## config.mk

```make
export PLATFORM = ihp-sg13g2
export DESIGN_NAME = imem_loader
export DESIGN_NICKNAME = d
export VERILOG_FILES = /design/src/rtl/imem_loader.sv
export SDC_FILE = /design/constraint.sdc
export NUM_CORES = 1
export LEC_CHECK = 0
export BUFFER_PORTS_ARGS = -buffer_cell sg13g2_buf_2
export CELL_PAD_IN_SITES_DETAIL_PLACEMENT = 0
export CELL_PAD_IN_SITES_GLOBAL_PLACEMENT = 1
export CORE_MARGIN = 20
export CORE_UTILIZATION = 45
export DETAILED_ROUTE_END_ITERATION = 12
export GPL_TIMING_DRIVEN = 1
export PLACE_DENSITY = 0.87
export SYNTH_ARGS = -nofsm -noshare
export SYNTH_HDL_FRONTEND = slang
export SYNTH_SLANG_ARGS = --single-unit
```

## constraint.sdc

```tcl
create_clock -name clk -period 2.13 [get_ports clk]
set_input_delay 0.3195 -clock clk [delete_from_list [all_inputs] [get_ports clk]]
set_output_delay 0.3195 -clock clk [all_outputs]
set_load 0.1 [all_outputs]
```

## src/rtl/imem_loader.sv

```systemverilog
// imem_loader: boot-time instruction memory writer.
// Receives a little-endian byte stream. The first 32-bit word is the word count.
// The words that follow are written to consecutive word addresses starting at
// BASE_ADDR. The core is held in reset until the whole image has been written.
module imem_loader #(
  parameter int          SIZE      = 1024,
  parameter logic [31:0] BASE_ADDR = 32'h0000_0000
) (
  input  logic                     clk,
  input  logic                     reset,
  input  logic                     start,
  input  logic [7:0]               rx_data,
  input  logic                     rx_valid,
  output logic                     rx_ready,
  output logic                     mem_we,
  output logic [31:0]              mem_a,
  output logic [31:0]              mem_wd,
  output logic                     busy,
  output logic                     done,
  output logic                     err,
  output logic                     cpu_reset,
  output logic [$clog2(SIZE):0]    words_loaded
);

  localparam int WLW = $clog2(SIZE) + 1;

  typedef enum logic [2:0] {
    S_IDLE,
    S_LEN,
    S_DATA,
    S_WRITE,
    S_DONE,
    S_ERR
  } state_t;

  state_t         state_reg, state_next;
  logic [1:0]     bcnt_reg, bcnt_next;
  logic [23:0]    asm_reg;           // lanes 0..2; lane 3 is taken straight from rx_data
  logic [31:0]    len_reg;
  logic [31:0]    mem_a_reg, mem_wd_reg;
  logic [WLW-1:0] words_loaded_reg, wl_inc;
  logic           xfer, last_byte, restart;
  logic [31:0]    rx_word;

  // rx_ready depends only on the state, so the handshake never loops through the FSM.
  assign rx_ready  = (state_reg == S_LEN) || (state_reg == S_DATA);
  assign xfer      = rx_valid & rx_ready;
  assign last_byte = xfer & (bcnt_reg == 2'd3);
  assign rx_word   = {rx_data, asm_reg};
  assign wl_inc    = words_loaded_reg + WLW'(1);
  // A start is honoured only when no load is running.
  assign restart   = start & ((state_reg == S_IDLE) || (state_reg == S_DONE) ||
                              (state_reg == S_ERR));

  assign mem_a        = mem_a_reg;
  assign mem_wd       = mem_wd_reg;
  assign words_loaded = words_loaded_reg;

  // Next-state and per-state outputs.
  always_comb begin
    state_next = state_reg;
    mem_we     = 1'b0;
    busy       = 1'b0;
    done       = 1'b0;
    err        = 1'b0;
    cpu_reset  = 1'b1;
    case (state_reg)
      S_IDLE: begin
        if (start) state_next = S_LEN;
      end
      S_LEN: begin
        busy = 1'b1;
        if (last_byte) begin
          if (rx_word == 32'd0)             state_next = S_DONE;
          else if (rx_word > 32'(SIZE))     state_next = S_ERR;
          else                              state_next = S_DATA;
        end
      end
      S_DATA: begin
        busy = 1'b1;
        if (last_byte) state_next = S_WRITE;
      end
      S_WRITE: begin
        busy   = 1'b1;
        mem_we = 1'b1;
        state_next = (32'(wl_inc) == len_reg) ? S_DONE : S_DATA;
      end
      S_DONE: begin
        done      = 1'b1;
        cpu_reset = 1'b0;
        if (start) state_next = S_LEN;
      end
      S_ERR: begin
        err = 1'b1;
        if (start) state_next = S_LEN;
      end
      default: state_next = S_IDLE;
    endcase
  end

  // Byte lane counter: restarts on every fresh entry into LEN or DATA.
  always_comb begin
    bcnt_next = bcnt_reg;
    if ((state_next != state_reg) && ((state_next == S_LEN) || (state_next == S_DATA)))
      bcnt_next = 2'd0;
    else if (xfer)
      bcnt_next = bcnt_reg + 2'd1;
  end

  // State and byte counter registers.
  always_ff @(posedge clk) begin
    if (reset) begin
      state_reg <= S_IDLE;
      bcnt_reg  <= 2'd0;
    end else begin
      state_reg <= state_next;
      bcnt_reg  <= bcnt_next;
    end
  end

  // One capture register per low byte lane; the top lane completes the word combinationally.
  for (genvar gi = 0; gi < 3; gi++) begin : g_lane
    // Latch byte gi of the current word when its handshake happens.
    always_ff @(posedge clk) begin
      if (reset)
        asm_reg[gi*8 +: 8] <= 8'd0;
      else if (xfer && (bcnt_reg == 2'(gi)))
        asm_reg[gi*8 +: 8] <= rx_data;
    end
  end

  // Declared word count of the current image.
  always_ff @(posedge clk) begin
    if (reset)
      len_reg <= 32'd0;
    else if (restart)
      len_reg <= 32'd0;
    else if ((state_reg == S_LEN) && last_byte)
      len_reg <= rx_word;
  end

  // Write address/data are registered on the edge that enters WRITE, so they are
  // valid in the same cycle as mem_we and hold afterwards.
  always_ff @(posedge clk) begin
    if (reset) begin
      mem_a_reg  <= 32'd0;
      mem_wd_reg <= 32'd0;
    end else if ((state_reg == S_DATA) && last_byte) begin
      mem_a_reg  <= BASE_ADDR + (32'(words_loaded_reg) << 2);
      mem_wd_reg <= rx_word;
    end
  end

  // Words written so far in this load; bumps as WRITE is left.
  always_ff @(posedge clk) begin
    if (reset)
      words_loaded_reg <= '0;
    else if (restart)
      words_loaded_reg <= '0;
    else if (state_reg == S_WRITE)
      words_loaded_reg <= wl_inc;
  end

endmodule

```

==> impl_results.html, run 1 <==
<table>
<tr><th>Metric</th><th>Value</th></tr>
<tr><th colspan="2">Route</th></tr>
<tr><td>Routed WL per cell</td><td>about 24 um</td></tr>
<tr><td>Number of vias after detailed routing</td><td>4785</td></tr>
<tr><td>Ratio of routed vias to standard cells</td><td>5.401</td></tr>
<tr><td>Detailed Route Iter0 Violations</td><td>about 180</td></tr>
<tr><td>DRC</td><td>0</td></tr>
<tr><td>First-pass iteration count of the detailed router</td><td>4</td></tr>
<tr><td>Final wirelength</td><td>21510 um</td></tr>
<tr><td>Number of antenna-violating nets in the routed design</td><td>0</td></tr>
<tr><th colspan="2">Hold path</th></tr>
<tr><td>Class of the tightest hold or removal check</td><td>input pin to register</td></tr>
<tr><th colspan="2">Synth</th></tr>
<tr><td>Xor-xnor portion of the synthesized cell area</td><td>0.03121</td></tr>
<tr><td>Post-synthesis instance area</td><td>slightly above 10000 um2</td></tr>
<tr><td>Synthesized area per cell</td><td>around 16 um2</td></tr>
<tr><td>Sequential cell area fraction in the yosys report</td><td>0.5506</td></tr>
<tr><td>Yosys cell types</td><td>37</td></tr>
<tr><td>Most frequently used flop master after synthesis</td><td>sg13g2_dfrbpq_1</td></tr>
<tr><td>Combinational family with the most area after synthesis</td><td>simple AND/OR/NAND/NOR gates</td></tr>
<tr><td>Simple-gate portion of the synthesized area</td><td>0.2396</td></tr>
<tr><td>Compound-Gate Fraction of Synth Area</td><td>0.1037</td></tr>
<tr><td>Cells after synthesis</td><td>629</td></tr>
<tr><td>Seq cells post-synth</td><td>about 120</td></tr>
<tr><td>Number of warning messages in the yosys log</td><td>1</td></tr>
<tr><td>Multiplexer area fraction after synthesis</td><td>0.01596</td></tr>
<tr><th colspan="2">STA</th></tr>
<tr><td>Measured slew at the worst slew-check pin</td><td>about 350 ps</td></tr>
<tr><td># setup viols final</td><td>0</td></tr>
<tr><td>Final period demand of the worst path</td><td>roughly 1900 ps</td></tr>
<tr><td>Share of the clock period used by the worst path</td><td>0.8940</td></tr>
<tr><td>Hold Fails Final Rpt</td><td>0</td></tr>
<tr><td>Max Freq</td><td>~530 MHz</td></tr>
<tr><td>Number of max-fanout violations in the final report</td><td>1</td></tr>
<tr><td>Worst-case headroom to the max-slew limit</td><td>0.8611</td></tr>
<tr><td>Unrepaired setup endpoints after global routing</td><td>no</td></tr>
<tr><td>Setup TNS after final layout</td><td>0 ps</td></tr>
<tr><td>Layout Skew</td><td>12.96 ps</td></tr>
<tr><td>Final Slew Violations</td><td>0</td></tr>
<tr><td>Worst Setup Slack, final</td><td>between 200 and 250 ps</td></tr>
<tr><td>Hold WS</td><td>roughly 140 ps</td></tr>
<tr><th colspan="2">Critical path</th></tr>
<tr><td>Cells along the critical path</td><td>nand4_1, buf_1, xnor2_1, nor3_2, a221oi_1, or4_1, a221oi_1, and2_1</td></tr>
<tr><td>CP dominant cell by count</td><td>sg13g2_a221oi_1</td></tr>
<tr><td>Largest stage delay on the critical path</td><td>between 300 and 400 ps</td></tr>
<tr><td>Critical path class</td><td>register to register</td></tr>
<tr><td>Worst Path Arrival</td><td>around 2200 ps</td></tr>
<tr><td>Library cell contributing the largest single delay on the critical path</td><td>sg13g2_nand4_1</td></tr>
<tr><td>Kind of cell adding the most delay to the critical path</td><td>simple AND/OR/NAND/NOR gates</td></tr>
<tr><td>Highest net fanout along the worst path</td><td>8</td></tr>
<tr><td>Critical path required time</td><td>~2400 ps</td></tr>
<tr><td>Buf/Inv on CP</td><td>1</td></tr>
<tr><td>Setup crit end kind</td><td>register</td></tr>
<tr><td>Crit start category</td><td>register</td></tr>
<tr><th colspan="2">Floorplanning</th></tr>
<tr><td>Tap cells</td><td>0</td></tr>
<tr><td>Row cnt</td><td>39</td></tr>
<tr><td>Core area</td><td>approximately 22000 um2</td></tr>
<tr><td>Width of the chip</td><td>190.8 um</td></tr>
<tr><td>Num ports</td><td>93</td></tr>
<tr><td>Vert. Die Dim</td><td>190.8 um</td></tr>
<tr><td>Die ar.</td><td>roughly 36000 um2</td></tr>
<tr><td>Initial core utilization</td><td>0.4619</td></tr>
<tr><th colspan="2">Layout</th></tr>
<tr><td>Final layout net count</td><td>slightly below 900</td></tr>
<tr><td>Post-route cell area</td><td>~13000 um2</td></tr>
<tr><td>Final cell count without fillers</td><td>886</td></tr>
<tr><td>Final antenna diode count</td><td>0</td></tr>
<tr><td>Synth-to-Final Area Change</td><td>29.70%</td></tr>
<tr><td>Fraction of layout cells with a size suffix above 1</td><td>0.1479</td></tr>
<tr><th colspan="2">Global route</th></tr>
<tr><td>Grt total ovfl</td><td>0</td></tr>
<tr><td>Wire length of the first global-routing pass</td><td>approximately 33000 um</td></tr>
<tr><td>GRT Util Overall</td><td>0.08082</td></tr>
<tr><td>Antenna violations before repair</td><td>0</td></tr>
<tr><td>Vias in the first global route</td><td>roughly 4900</td></tr>
<tr><td>Maximum number of pins on one net before global-route repair</td><td>17</td></tr>
<tr><th colspan="2">Placement</th></tr>
<tr><td>Detailed placement HPWL</td><td>16610 um</td></tr>
<tr><td>Placed Instances</td><td>just over 800</td></tr>
<tr><td>Number of buffers inserted by port buffering</td><td>71</td></tr>
<tr><td>Pre-CTS setup slack</td><td>between 150 and 200 ps</td></tr>
<tr><td>Routability Congestion</td><td>0.5566</td></tr>
<tr><td>Placed Instance Area</td><td>around 12000 um2</td></tr>
<tr><th colspan="2">Outcome</th></tr>
<tr><td>Result of the run</td><td>finished with violations</td></tr>
<tr><td>Violated checks</td><td>fanout limit</td></tr>
<tr><th colspan="2">Clock network</th></tr>
<tr><td>Clock tree from TritonCTS</td><td>done</td></tr>
<tr><td>Clock-pin slew on the worst setup and hold paths</td><td>20 ps</td></tr>
<tr><td>Root buffer selected by CTS</td><td>sg13g2_buf_8</td></tr>
<tr><td>Quantity of hold-fixing buffers added after cts</td><td>0</td></tr>
<tr><td>Post-CTS Resized</td><td>0</td></tr>
<tr><td>Level count of the clock H-tree</td><td>5</td></tr>
<tr><td>Maximum root-to-sink buffer count</td><td>3</td></tr>
<tr><td>TritonCTS buffer count</td><td>between 40 and 50</td></tr>
<tr><td>Later-pin clock latency in the skew report</td><td>about 370 ps</td></tr>
<tr><td>Number of sinks driven by the clock tree</td><td>115</td></tr>
<tr><td>Setup Buffers After CTS</td><td>0</td></tr>
<tr><th colspan="2">Pwr</th></tr>
<tr><td>Cell area power density</td><td>472.5 nW/um2</td></tr>
<tr><td>Leakage power</td><td>between 600 and 700 nW</td></tr>
<tr><td>Highest ir drop seen on vdd</td><td>7.878 mV</td></tr>
<tr><th colspan="2">Job</th></tr>
<tr><td>Total of max-cap violations</td><td>0</td></tr>
</table>
-- final timing paths --
path                                                    from                       end  slack, ps  cells past startpoint
worst min-delay path                                   reset   mem_wd[23]$_SDFFE_PP0P_        140                      2
worst min register to register       mem_wd[31]$_SDFFE_PP0P_   mem_wd[31]$_SDFFE_PP0P_        290                      2
worst max-delay path            words_loaded[0]$_SDFFE_PP0P_  bcnt_reg[0]$_SDFFE_PP0P_        230                      8
worst max register to register  words_loaded[0]$_SDFFE_PP0P_  bcnt_reg[0]$_SDFFE_PP0P_        230                      8
-- metal layers --
layer,track usage,vias to the layer above,wire length [um]
Metal4,0,0,501
Metal2,0.2018,2149,11430
Metal1,-,2549,-
Metal5,0,-,0
Metal3,0.1296,87,9579
-- through the flow --
step	total power, mW	util
after global placement	3.152	0.5281
after CTS	6.279	0.5992
after detailed placement	3.155	0.5281
after global routing	6.419	0.5992
after floorplan	3.123	-
final	6.270	0.5992
-- final cells by class --
cell class	count	area, um2
clock buffer	49	1504
clock inverter	13	70.76
fill	1166	8878
multi-input combinational	440	3995
timing repair buffer	123	1023
inverter	10	56.25
sequential	115	5634
tie	136	987.0
-- where the power goes --
group / internal, mW / total [mW] / switching, mW
Combinational: 0.0288 / 0.193 / 0.164
Sequential: 2.94 / 2.95 / 0.00776
Clock: 2.24 / 3.13 / 0.888
-- placed cells by master, fill, tap and decap left out, drive strengths merged, types with 9 or more instances in the layout --
cell | Yosys | layout
nor2b | 12 | 12
dfrbpq | 115 | 115
buf | 62 | 172
xor2 | 12 | 12
mux2 | 9 | 9
xnor2 | 10 | 10
nand2b | 22 | 22
a21oi | 95 | 95
inv | 10 | 23
tielo | 1 | 21
nor2 | 23 | 23
tiehi | 1 | 115
nor3 | 17 | 17
nand2 | 180 | 180
nor4 | 13 | 13
-- synthesized netlist by cell type, types with 3 or more instances --
cell type / count / area share
sg13g2_dfrbpq_1: 115 / 0.55
sg13g2_nand3b_1: 3 / 0.0037
sg13g2_a221oi_1: 5 / 0.0071
sg13g2_inv_1: 9 / 0.0048
sg13g2_nor3_2: 5 / 0.0080
sg13g2_nand3_1: 7 / 0.0062
sg13g2_o21ai_1: 7 / 0.0062
sg13g2_nand4_1: 7 / 0.0074
sg13g2_buf_4: 3 / 0.0043
sg13g2_nor4_1: 13 / 0.014
sg13g2_mux2_1: 9 / 0.016
sg13g2_nor2_1: 23 / 0.016
sg13g2_a21oi_1: 94 / 0.083
sg13g2_nor2b_1: 12 / 0.011
sg13g2_xor2_1: 12 / 0.017
sg13g2_xnor2_1: 10 / 0.014
sg13g2_buf_1: 54 / 0.038
sg13g2_nor3_1: 12 / 0.011
sg13g2_buf_2: 3 / 0.0027
sg13g2_nand2_1: 180 / 0.13
sg13g2_nand2b_1: 22 / 0.020
sg13g2_a22oi_1: 3 / 0.0032
-- logic make-up after synthesis --
group | count (synthesis)
AND/OR/NAND/NOR | 297
flip-flops | 115
AO/OA/AOI/OAI | 112
buffers and inverters | 72
XOR/XNOR | 22
multiplexers | 9
other | 2
Power figures use the tool's default switching activity.
==> run 2, diff against run 1 <==
--- a/constraint.sdc
+++ b/constraint.sdc
@@ -3,2 +3,2 @@
 set_output_delay 0.3195 -clock clk [all_outputs]
-set_load 0.1 [all_outputs]
+set_load 0.005 [all_outputs]
==> impl_results.html, run 2 (synthesis gave the netlist of run 1 again) <==
<table>
<tr><th>Metric</th><th>Value</th></tr>
<tr><th colspan="2">Outcome</th></tr>
<tr><td>Result of the run</td><td>finished with violations (unchanged)</td></tr>
<tr><td>Violated checks</td><td>fanout limit (unchanged)</td></tr>
<tr><th colspan="2">Pwr</th></tr>
<tr><td>Leakage power</td><td>628.1 nW (was 632.8 nW)</td></tr>
<tr><td>Highest ir drop seen on vdd</td><td>6.874 mV (was 7.878 mV)</td></tr>
<tr><td>Cell area power density</td><td>465.6 nW/um2 (was 472.5 nW/um2)</td></tr>
<tr><th colspan="2">STA</th></tr>
<tr><td>Worst-case headroom to the max-slew limit</td><td>0.8831 (was 0.8611)</td></tr>
<tr><td>Unrepaired setup endpoints after global routing</td><td>no (unchanged)</td></tr>
<tr><td># setup viols final</td><td>0 (unchanged)</td></tr>
<tr><td>Setup TNS after final layout</td><td>0 ps (unchanged)</td></tr>
<tr><td>Max Freq</td><td>560.4 MHz (was 525.1 MHz)</td></tr>
<tr><td>Layout Skew</td><td>14.76 ps (was 12.96 ps)</td></tr>
<tr><td>Number of max-fanout violations in the final report</td><td>1 (unchanged)</td></tr>
<tr><td>Final Slew Violations</td><td>0 (unchanged)</td></tr>
<tr><td>Hold Fails Final Rpt</td><td>0 (unchanged)</td></tr>
<tr><td>Worst Setup Slack, final</td><td>345.5 ps (was 225.7 ps)</td></tr>
<tr><td>Final period demand of the worst path</td><td>1784 ps (was 1904 ps)</td></tr>
<tr><td>Share of the clock period used by the worst path</td><td>0.8378 (was 0.8940)</td></tr>
<tr><td>Measured slew at the worst slew-check pin</td><td>293.1 ps (was 348.3 ps)</td></tr>
<tr><th colspan="2">Placement</th></tr>
<tr><td>Placed Instances</td><td>825 (was 824)</td></tr>
<tr><td>Placed Instance Area</td><td>11700 um2 (about the same)</td></tr>
<tr><td>Pre-CTS setup slack</td><td>247.5 ps (was 200.0 ps)</td></tr>
<tr><td>Routability Congestion</td><td>0.5572 (was 0.5566)</td></tr>
<tr><td>Number of buffers inserted by port buffering</td><td>71 (unchanged)</td></tr>
<tr><td>Detailed placement HPWL</td><td>16850 um (was 16610 um)</td></tr>
<tr><th colspan="2">Global route</th></tr>
<tr><td>Wire length of the first global-routing pass</td><td>33760 um (was 33350 um)</td></tr>
<tr><td>GRT Util Overall</td><td>0.08144 (was 0.08082)</td></tr>
<tr><td>Maximum number of pins on one net before global-route repair</td><td>17 (unchanged)</td></tr>
<tr><td>Antenna violations before repair</td><td>0 (unchanged)</td></tr>
<tr><td>Vias in the first global route</td><td>5048 (was 4920)</td></tr>
<tr><td>Grt total ovfl</td><td>0 (unchanged)</td></tr>
<tr><th colspan="2">Job</th></tr>
<tr><td>Total of max-cap violations</td><td>0 (unchanged)</td></tr>
<tr><th colspan="2">Floorplanning</th></tr>
<tr><td>Vert. Die Dim</td><td>190.8 um (unchanged)</td></tr>
<tr><td>Row cnt</td><td>39 (unchanged)</td></tr>
<tr><td>Initial core utilization</td><td>0.4619 (unchanged)</td></tr>
<tr><td>Tap cells</td><td>0 (unchanged)</td></tr>
<tr><td>Die ar.</td><td>36400 um2 (unchanged)</td></tr>
<tr><td>Width of the chip</td><td>190.8 um (unchanged)</td></tr>
<tr><td>Core area</td><td>22150 um2 (unchanged)</td></tr>
<tr><td>Num ports</td><td>93 (unchanged)</td></tr>
<tr><th colspan="2">Critical path</th></tr>
<tr><td>Setup crit end kind</td><td>register (unchanged)</td></tr>
<tr><td>Critical R2R Launch</td><td>words_loaded[0]$_SDFFE_PP0P_ (unchanged)</td></tr>
<tr><td>Startpoint of the most critical setup path</td><td>words_loaded[0]$_SDFFE_PP0P_ (unchanged)</td></tr>
<tr><td>Cell count of the worst reg-to-reg path</td><td>8 (unchanged)</td></tr>
<tr><td>Critical path class</td><td>register to register (unchanged)</td></tr>
<tr><td>Crit start category</td><td>register (unchanged)</td></tr>
<tr><td>Worst Path Arrival</td><td>2030 ps (was 2150 ps)</td></tr>
<tr><td>Critical path required time</td><td>2370 ps (was 2380 ps)</td></tr>
<tr><td>Highest net fanout along the worst path</td><td>8 (unchanged)</td></tr>
<tr><th colspan="2">Route</th></tr>
<tr><td>Metal3 routed wirelength</td><td>9478 um (was 9579 um)</td></tr>
<tr><td>First-pass iteration count of the detailed router</td><td>4 (unchanged)</td></tr>
<tr><td>Final wirelength</td><td>21650 um (was 21510 um)</td></tr>
<tr><td>Routed Metal4 length</td><td>594 um (was 501 um)</td></tr>
<tr><td>Number of antenna-violating nets in the routed design</td><td>0 (unchanged)</td></tr>
<tr><td>Number of vias after detailed routing</td><td>4814 (was 4785)</td></tr>
<tr><td>Metal2 layer wirelength in the final routing</td><td>11580 um (was 11430 um)</td></tr>
<tr><td>Detailed Route Iter0 Violations</td><td>211 (was 175)</td></tr>
<tr><td>Ratio of routed vias to standard cells</td><td>5.427 (was 5.401)</td></tr>
<tr><td>DRC</td><td>0 (unchanged)</td></tr>
<tr><td>Routed WL per cell</td><td>24.41 um (was 24.28 um)</td></tr>
<tr><th colspan="2">Clock network</th></tr>
<tr><td>Later-pin clock latency in the skew report</td><td>370 ps (about the same)</td></tr>
<tr><td>Post-CTS Resized</td><td>0 (unchanged)</td></tr>
<tr><td>Root buffer selected by CTS</td><td>sg13g2_buf_8 (unchanged)</td></tr>
<tr><td>Level count of the clock H-tree</td><td>5 (unchanged)</td></tr>
<tr><td>TritonCTS buffer count</td><td>49 (unchanged)</td></tr>
<tr><td>Quantity of hold-fixing buffers added after cts</td><td>0 (unchanged)</td></tr>
<tr><td>Maximum root-to-sink buffer count</td><td>3 (unchanged)</td></tr>
<tr><td>Clock tree from TritonCTS</td><td>done (unchanged)</td></tr>
<tr><td>Setup Buffers After CTS</td><td>0 (unchanged)</td></tr>
<tr><td>Number of sinks driven by the clock tree</td><td>115 (unchanged)</td></tr>
<tr><td>Clock-pin slew on the worst setup and hold paths</td><td>20 ps (about the same)</td></tr>
<tr><th colspan="2">Layout</th></tr>
<tr><td>FF+latch area</td><td>5634 um2 (unchanged)</td></tr>
<tr><td>Synth-to-Final Area Change</td><td>29.76% (was 29.70%)</td></tr>
<tr><td>Final cell count without fillers</td><td>887 (was 886)</td></tr>
<tr><td>Number of filler instances in the final layout</td><td>1187 (was 1166)</td></tr>
<tr><td>Final layout net count</td><td>888 (was 887)</td></tr>
<tr><td>Most used cells in the layout excluding fill and tap cells</td><td>sg13g2_nand2_1 (180), sg13g2_dfrbpq_1 (115), sg13g2_tiehi (115) (unchanged)</td></tr>
<tr><td>Most common cell after layout, fill and taps aside</td><td>sg13g2_nand2_1 (unchanged)</td></tr>
<tr><td>Post-route cell area</td><td>13280 um2 (was 13270 um2)</td></tr>
<tr><td>Fraction of layout cells with a size suffix above 1</td><td>0.1466 (was 0.1479)</td></tr>
<tr><td>Final antenna diode count</td><td>0 (unchanged)</td></tr>
<tr><td>Multi-input combinational cell area</td><td>3995 um2 (unchanged)</td></tr>
<tr><th colspan="2">Hold path</th></tr>
<tr><td>Cells on Worst Hold Path</td><td>3 (was 2)</td></tr>
<tr><td>Class of the tightest hold or removal check</td><td>input pin to register (unchanged)</td></tr>
<tr><td>Worst hold start</td><td>rx_data[6] (was reset)</td></tr>
</table>
-- run 2: cell count changes in the layout (fill, tap and decap cells not counted) --
cell / delta
sg13g2_buf_1: +2
sg13g2_buf_2: -1
-- run 2: power breakdown --
part | total, mW | switching, mW | internal, mW
registers | 2.95 | 0.00807 | 2.94
logic | 0.117 | 0.0879 | 0.0287
clock network | 3.12 | 0.876 | 2.24
-- run 2: metal layers --
| layer | vias up | share of wire | GRT usage |
|---|---|---|---|
| Metal5 | - | 0 | 0 |
| Metal1 | 2544 | - | - |
| Metal2 | 2158 | 0.53 | 0.2053 |
| Metal4 | 0 | 0.027 | 0.001233 |
| Metal3 | 112 | 0.44 | 0.1282 |
-- run 2: critical path, stage by stage (launching register included) --
cell and delay, ps:
sg13g2_dfrbpq_1 250, sg13g2_nand4_1 280, sg13g2_buf_1 210, sg13g2_or4_1 220
sg13g2_a21oi_2 70, sg13g2_a221oi_1 60, sg13g2_or4_1 260, sg13g2_a221oi_1 200
sg13g2_and2_1 130
-- run 2: cell type report --
type                            instances  area share
Clock buffer                           49      0.1133
Clock inverter                         13    0.005330
Inverter                               10    0.004237
Multi-Input combinational cell        440      0.3009
Sequential cell                       115      0.4244
Tie cell                              136     0.07435
Timing Repair Buffer                  124     0.07749
-- run 2: path summary, 6_finish.rpt --
kind / end / slack [ps]
setup / recovery: bcnt_reg[1]$_SDFFE_PP0P_ / 350
hold reg to reg: mem_a[5]$_SDFFE_PP0P_ / 290
setup reg to reg: bcnt_reg[1]$_SDFFE_PP0P_ / 350
hold / removal: asm_reg[14]$_SDFFE_PP0P_ / 180
-- run 2: metrics by stage --
| step | power [mW] | hold WS (ps) | util |
|---|---|---|---|
| floorplan | 3.047 | 274.2 | - |
| global placement | 3.076 | 284.8 | 0.5283 |
| detailed placement | 3.079 | 290.2 | 0.5283 |
| CTS | 6.206 | 163.9 | 0.5994 |
| global route | 6.342 | 147.7 | 0.5994 |
| finish | 6.182 | 178.2 | 0.5994 |
==> run 3, diff against run 2 <==
- clock period: 2.13 -> 1.7 ns (I/O delays scaled with it)
==> impl_results.html, run 3 (synthesis gave the netlist of run 1 again) <==
<table>
<tr><th>Metric</th><th>Value</th></tr>
<tr><th colspan="2">Outcome</th></tr>
<tr><td>Result of the run</td><td>finished with violations (unchanged)</td></tr>
<tr><td>Violated checks</td><td>fanout limit (unchanged)</td></tr>
<tr><th colspan="2">Floorplanning</th></tr>
<tr><td>Die ar.</td><td>36400 um2 (unchanged)</td></tr>
<tr><td>Initial core utilization</td><td>0.4619 (unchanged)</td></tr>
<tr><td>Row cnt</td><td>39 (unchanged)</td></tr>
<tr><td>Core area</td><td>22150 um2 (unchanged)</td></tr>
<tr><td>Tap cells</td><td>0 (unchanged)</td></tr>
<tr><td>Vert. Die Dim</td><td>190.8 um (unchanged)</td></tr>
<tr><td>Num ports</td><td>93 (unchanged)</td></tr>
<tr><td>Width of the chip</td><td>190.8 um (unchanged)</td></tr>
<tr><th colspan="2">Placement</th></tr>
<tr><td>Detailed placement HPWL</td><td>17040 um (was 16850 um)</td></tr>
<tr><td>Routability Congestion</td><td>0.5546 (was 0.5572)</td></tr>
<tr><td>Pre-CTS setup slack</td><td>115.0 ps (was 247.5 ps)</td></tr>
<tr><td>Number of buffers inserted by port buffering</td><td>71 (unchanged)</td></tr>
<tr><th colspan="2">STA</th></tr>
<tr><td>Unrepaired setup endpoints after global routing</td><td>no (unchanged)</td></tr>
<tr><td>Worst Setup Slack, final</td><td>120.7 ps (was 345.5 ps)</td></tr>
<tr><td>Final Slew Violations</td><td>0 (unchanged)</td></tr>
<tr><td>Layout Skew</td><td>11.34 ps (was 14.76 ps)</td></tr>
<tr><td>Number of max-fanout violations in the final report</td><td>1 (unchanged)</td></tr>
<tr><td># setup viols final</td><td>0 (unchanged)</td></tr>
<tr><td>Max Freq</td><td>633.2 MHz (was 560.4 MHz)</td></tr>
<tr><td>Worst-case headroom to the max-slew limit</td><td>0.8572 (was 0.8831)</td></tr>
<tr><td>Final period demand of the worst path</td><td>1579 ps (was 1784 ps)</td></tr>
<tr><td>Measured slew at the worst slew-check pin</td><td>358.2 ps (was 293.1 ps)</td></tr>
<tr><td>Share of the clock period used by the worst path</td><td>0.9290 (was 0.8378)</td></tr>
<tr><td>Setup TNS after final layout</td><td>0 ps (unchanged)</td></tr>
<tr><td>Hold Fails Final Rpt</td><td>0 (unchanged)</td></tr>
<tr><th colspan="2">Critical path</th></tr>
<tr><td>Highest net fanout along the worst path</td><td>8 (unchanged)</td></tr>
<tr><td>Critical R2R Launch</td><td>asm_reg[13]$_SDFFE_PP0P_ (was words_loaded[0]$_SDFFE_PP0P_)</td></tr>
<tr><td>Crit start category</td><td>register (unchanged)</td></tr>
<tr><td>Critical path destination</td><td>len_reg[10]$_SDFFE_PP0P_ (was bcnt_reg[1]$_SDFFE_PP0P_)</td></tr>
<tr><td>Worst flop-to-flop path endpoint</td><td>len_reg[10]$_SDFFE_PP0P_ (was bcnt_reg[1]$_SDFFE_PP0P_)</td></tr>
<tr><td>Critical path class</td><td>register to register (unchanged)</td></tr>
<tr><td>Cell count of the worst reg-to-reg path</td><td>9 (was 8)</td></tr>
<tr><td>Library cell contributing the largest single delay on the critical path</td><td>sg13g2_nor4_1 (was sg13g2_nand4_1)</td></tr>
<tr><td>Buf/Inv on CP</td><td>3 (was 1)</td></tr>
<tr><td>Worst Path Arrival</td><td>1810 ps (was 2030 ps)</td></tr>
<tr><td>Largest stage delay on the critical path</td><td>250 ps (was 280 ps)</td></tr>
<tr><td>Critical path required time</td><td>1930 ps (was 2370 ps)</td></tr>
<tr><td>Cells along the critical path</td><td>nor4_1, nand4_1, buf_1, nor3_2, a221oi_1, or2_2, buf_4, buf_1, a21oi_1 (was nand4_1, buf_1, or4_1, a21oi_2, a221oi_1, or4_1, a221oi_1, and2_1)</td></tr>
<tr><td>CP dominant cell by count</td><td>sg13g2_buf_1</td></tr>
<tr><td>Number of gates on the worst path with buffers counted</td><td>9 (was 8)</td></tr>
<tr><td>Kind of cell adding the most delay to the critical path</td><td>simple AND/OR/NAND/NOR gates (unchanged)</td></tr>
<tr><td>Startpoint of the most critical setup path</td><td>asm_reg[13]$_SDFFE_PP0P_ (was words_loaded[0]$_SDFFE_PP0P_)</td></tr>
<tr><td>Flop2flop setup slack</td><td>120 ps (was 350 ps)</td></tr>
<tr><td>Setup crit end kind</td><td>register (unchanged)</td></tr>
<tr><th colspan="2">Global route</th></tr>
<tr><td>Wire length of the first global-routing pass</td><td>34140 um (was 33760 um)</td></tr>
<tr><td>Vias in the first global route</td><td>5073 (was 5048)</td></tr>
<tr><td>Grt total ovfl</td><td>0 (unchanged)</td></tr>
<tr><td>Antenna violations before repair</td><td>0 (unchanged)</td></tr>
<tr><td>GRT Util Overall</td><td>0.08268 (was 0.08144)</td></tr>
<tr><td>Maximum number of pins on one net before global-route repair</td><td>17 (unchanged)</td></tr>
<tr><th colspan="2">Pwr</th></tr>
<tr><td>Fraction of power consumed by combinational cells</td><td>0.020 (was 0.019)</td></tr>
<tr><td>Highest ir drop seen on vdd</td><td>9.008 mV (was 6.874 mV)</td></tr>
<tr><td>Cell area power density</td><td>577.8 nW/um2 (was 465.6 nW/um2)</td></tr>
<tr><td>Power Internal</td><td>6.532 mW (was 5.209 mW)</td></tr>
<tr><td>Sequential fraction of design power</td><td>0.475 (was 0.477)</td></tr>
<tr><td>Part of the total power dissipated in the clock network</td><td>0.505 (was 0.504)</td></tr>
<tr><td>Proportion of total power due to net switching</td><td>0.1597 (was 0.1573)</td></tr>
<tr><td>Leakage power</td><td>624.0 nW (was 628.1 nW)</td></tr>
<tr><td>Power spent charging and discharging nets</td><td>1.241 mW (was 0.9723 mW)</td></tr>
<tr><td>Overall power after layout</td><td>7.774 mW (was 6.182 mW)</td></tr>
<tr><th colspan="2">Clock network</th></tr>
<tr><td>Number of sinks driven by the clock tree</td><td>115 (unchanged)</td></tr>
<tr><td>Later-pin clock latency in the skew report</td><td>370 ps (about the same)</td></tr>
<tr><td>Clock-pin slew on the worst setup and hold paths</td><td>20 ps (about the same)</td></tr>
<tr><td>Maximum root-to-sink buffer count</td><td>3 (unchanged)</td></tr>
<tr><td>Setup Buffers After CTS</td><td>0 (unchanged)</td></tr>
<tr><td>TritonCTS buffer count</td><td>49 (unchanged)</td></tr>
<tr><td>Clock tree from TritonCTS</td><td>done (unchanged)</td></tr>
<tr><td>Quantity of hold-fixing buffers added after cts</td><td>0 (unchanged)</td></tr>
<tr><td>Level count of the clock H-tree</td><td>5 (unchanged)</td></tr>
<tr><td>Root buffer selected by CTS</td><td>sg13g2_buf_8 (unchanged)</td></tr>
<tr><td>Post-CTS Resized</td><td>0 (unchanged)</td></tr>
<tr><th colspan="2">Hold path</th></tr>
<tr><td>Class of the tightest hold or removal check</td><td>input pin to register (unchanged)</td></tr>
<tr><th colspan="2">Job</th></tr>
<tr><td>Total of max-cap violations</td><td>0 (unchanged)</td></tr>
<tr><th colspan="2">Layout</th></tr>
<tr><td>Final layout net count</td><td>906 (was 888)</td></tr>
<tr><td>Number of filler instances in the final layout</td><td>1155 (was 1187)</td></tr>
<tr><td>Most common cell after layout, fill and taps aside</td><td>sg13g2_nand2_1 (unchanged)</td></tr>
<tr><td>Fraction of layout cells with a size suffix above 1</td><td>0.1514 (was 0.1466)</td></tr>
<tr><td>End-of-flow core utilization</td><td>0.6074 (was 0.5994)</td></tr>
<tr><td>Most used cells in the layout excluding fill and tap cells</td><td>sg13g2_nand2_1 (180), sg13g2_dfrbpq_1 (115), sg13g2_tiehi (115) (unchanged)</td></tr>
<tr><td>Synth-to-Final Area Change</td><td>31.50% (was 29.76%)</td></tr>
<tr><td>Final antenna diode count</td><td>0 (unchanged)</td></tr>
<tr><th colspan="2">Route</th></tr>
<tr><td>DRC</td><td>0 (unchanged)</td></tr>
<tr><td>Number of antenna-violating nets in the routed design</td><td>0 (unchanged)</td></tr>
<tr><td>Routed WL per cell</td><td>24.64 um (was 24.41 um)</td></tr>
<tr><td>Ratio of routed vias to standard cells</td><td>5.545 (was 5.427)</td></tr>
<tr><td>Number of vias after detailed routing</td><td>5018 (was 4814)</td></tr>
<tr><td>Final wirelength</td><td>22300 um (was 21650 um)</td></tr>
<tr><td>First-pass iteration count of the detailed router</td><td>4 (unchanged)</td></tr>
<tr><td>Detailed Route Iter0 Violations</td><td>226 (was 211)</td></tr>
</table>
-- run 3: layer usage --
metal / up-vias / routed length (um) / GRT usage
Metal5: - / 3 / 0
Metal3: 127 / 9788 / 0.1290
Metal4: 2 / 521 / 0.001356
Metal2: 2319 / 11990 / 0.2097
Metal1: 2570 / - / -
-- run 3: power groups by stage --
stage	logic, mW	clock network (mW)	registers [mW]
after floorplan	0.0996	0	3.72
after global placement	0.143	0	3.72
after detailed placement	0.147	0	3.72
after CTS	0.148	3.95	3.69
after global routing	0.175	4.10	3.69
final	0.157	3.92	3.69
-- run 3: worst min-delay path by stage --
stage                                   startpoint                        to  slack, ps  cells past startpoint
after floorplan           len_reg[31]$_SDFFE_PP0P_  len_reg[31]$_SDFFE_PP0P_        270                      2
after global placement    len_reg[13]$_SDFFE_PP0P_  len_reg[13]$_SDFFE_PP0P_        290                      2
after detailed placement  len_reg[29]$_SDFFE_PP0P_  len_reg[29]$_SDFFE_PP0P_        290                      2
after CTS                                    reset   mem_wd[15]$_SDFFE_PP0P_         70                      2
after global routing                         reset   mem_wd[14]$_SDFFE_PP0P_         80                      2
final                                        reset   mem_wd[15]$_SDFFE_PP0P_         80                      2
-- run 3: layout make-up --
cell class | count | area [um2] | share of cell area
flip-flops and latches | 115 | 5634 | 0.4187
repair buffers | 142 | 1207 | 0.08968
clock inverters | 13 | 70.76 | 0.005260
multi-input cells | 440 | 3995 | 0.2970
tie cells | 136 | 987.0 | 0.07336
inverters | 10 | 56.25 | 0.004181
clock buffers | 49 | 1504 | 0.1118
-- run 3: stage by stage --
| step | hold WS, ps | instances | instance area (um2) |
|---|---|---|---|
| 4_1_cts | 70.87 | 905 | 13450 |
| 3_3_place_gp | 285.6 | 843 | 11880 |
| 5_1_grt | 81.14 | 905 | 13450 |
| 3_5_place_dp | 288.2 | 843 | 11880 |
| 6_report | 83.31 | 905 | 13450 |
| 2_1_floorplan | 274.2 | 763 | 11200 |
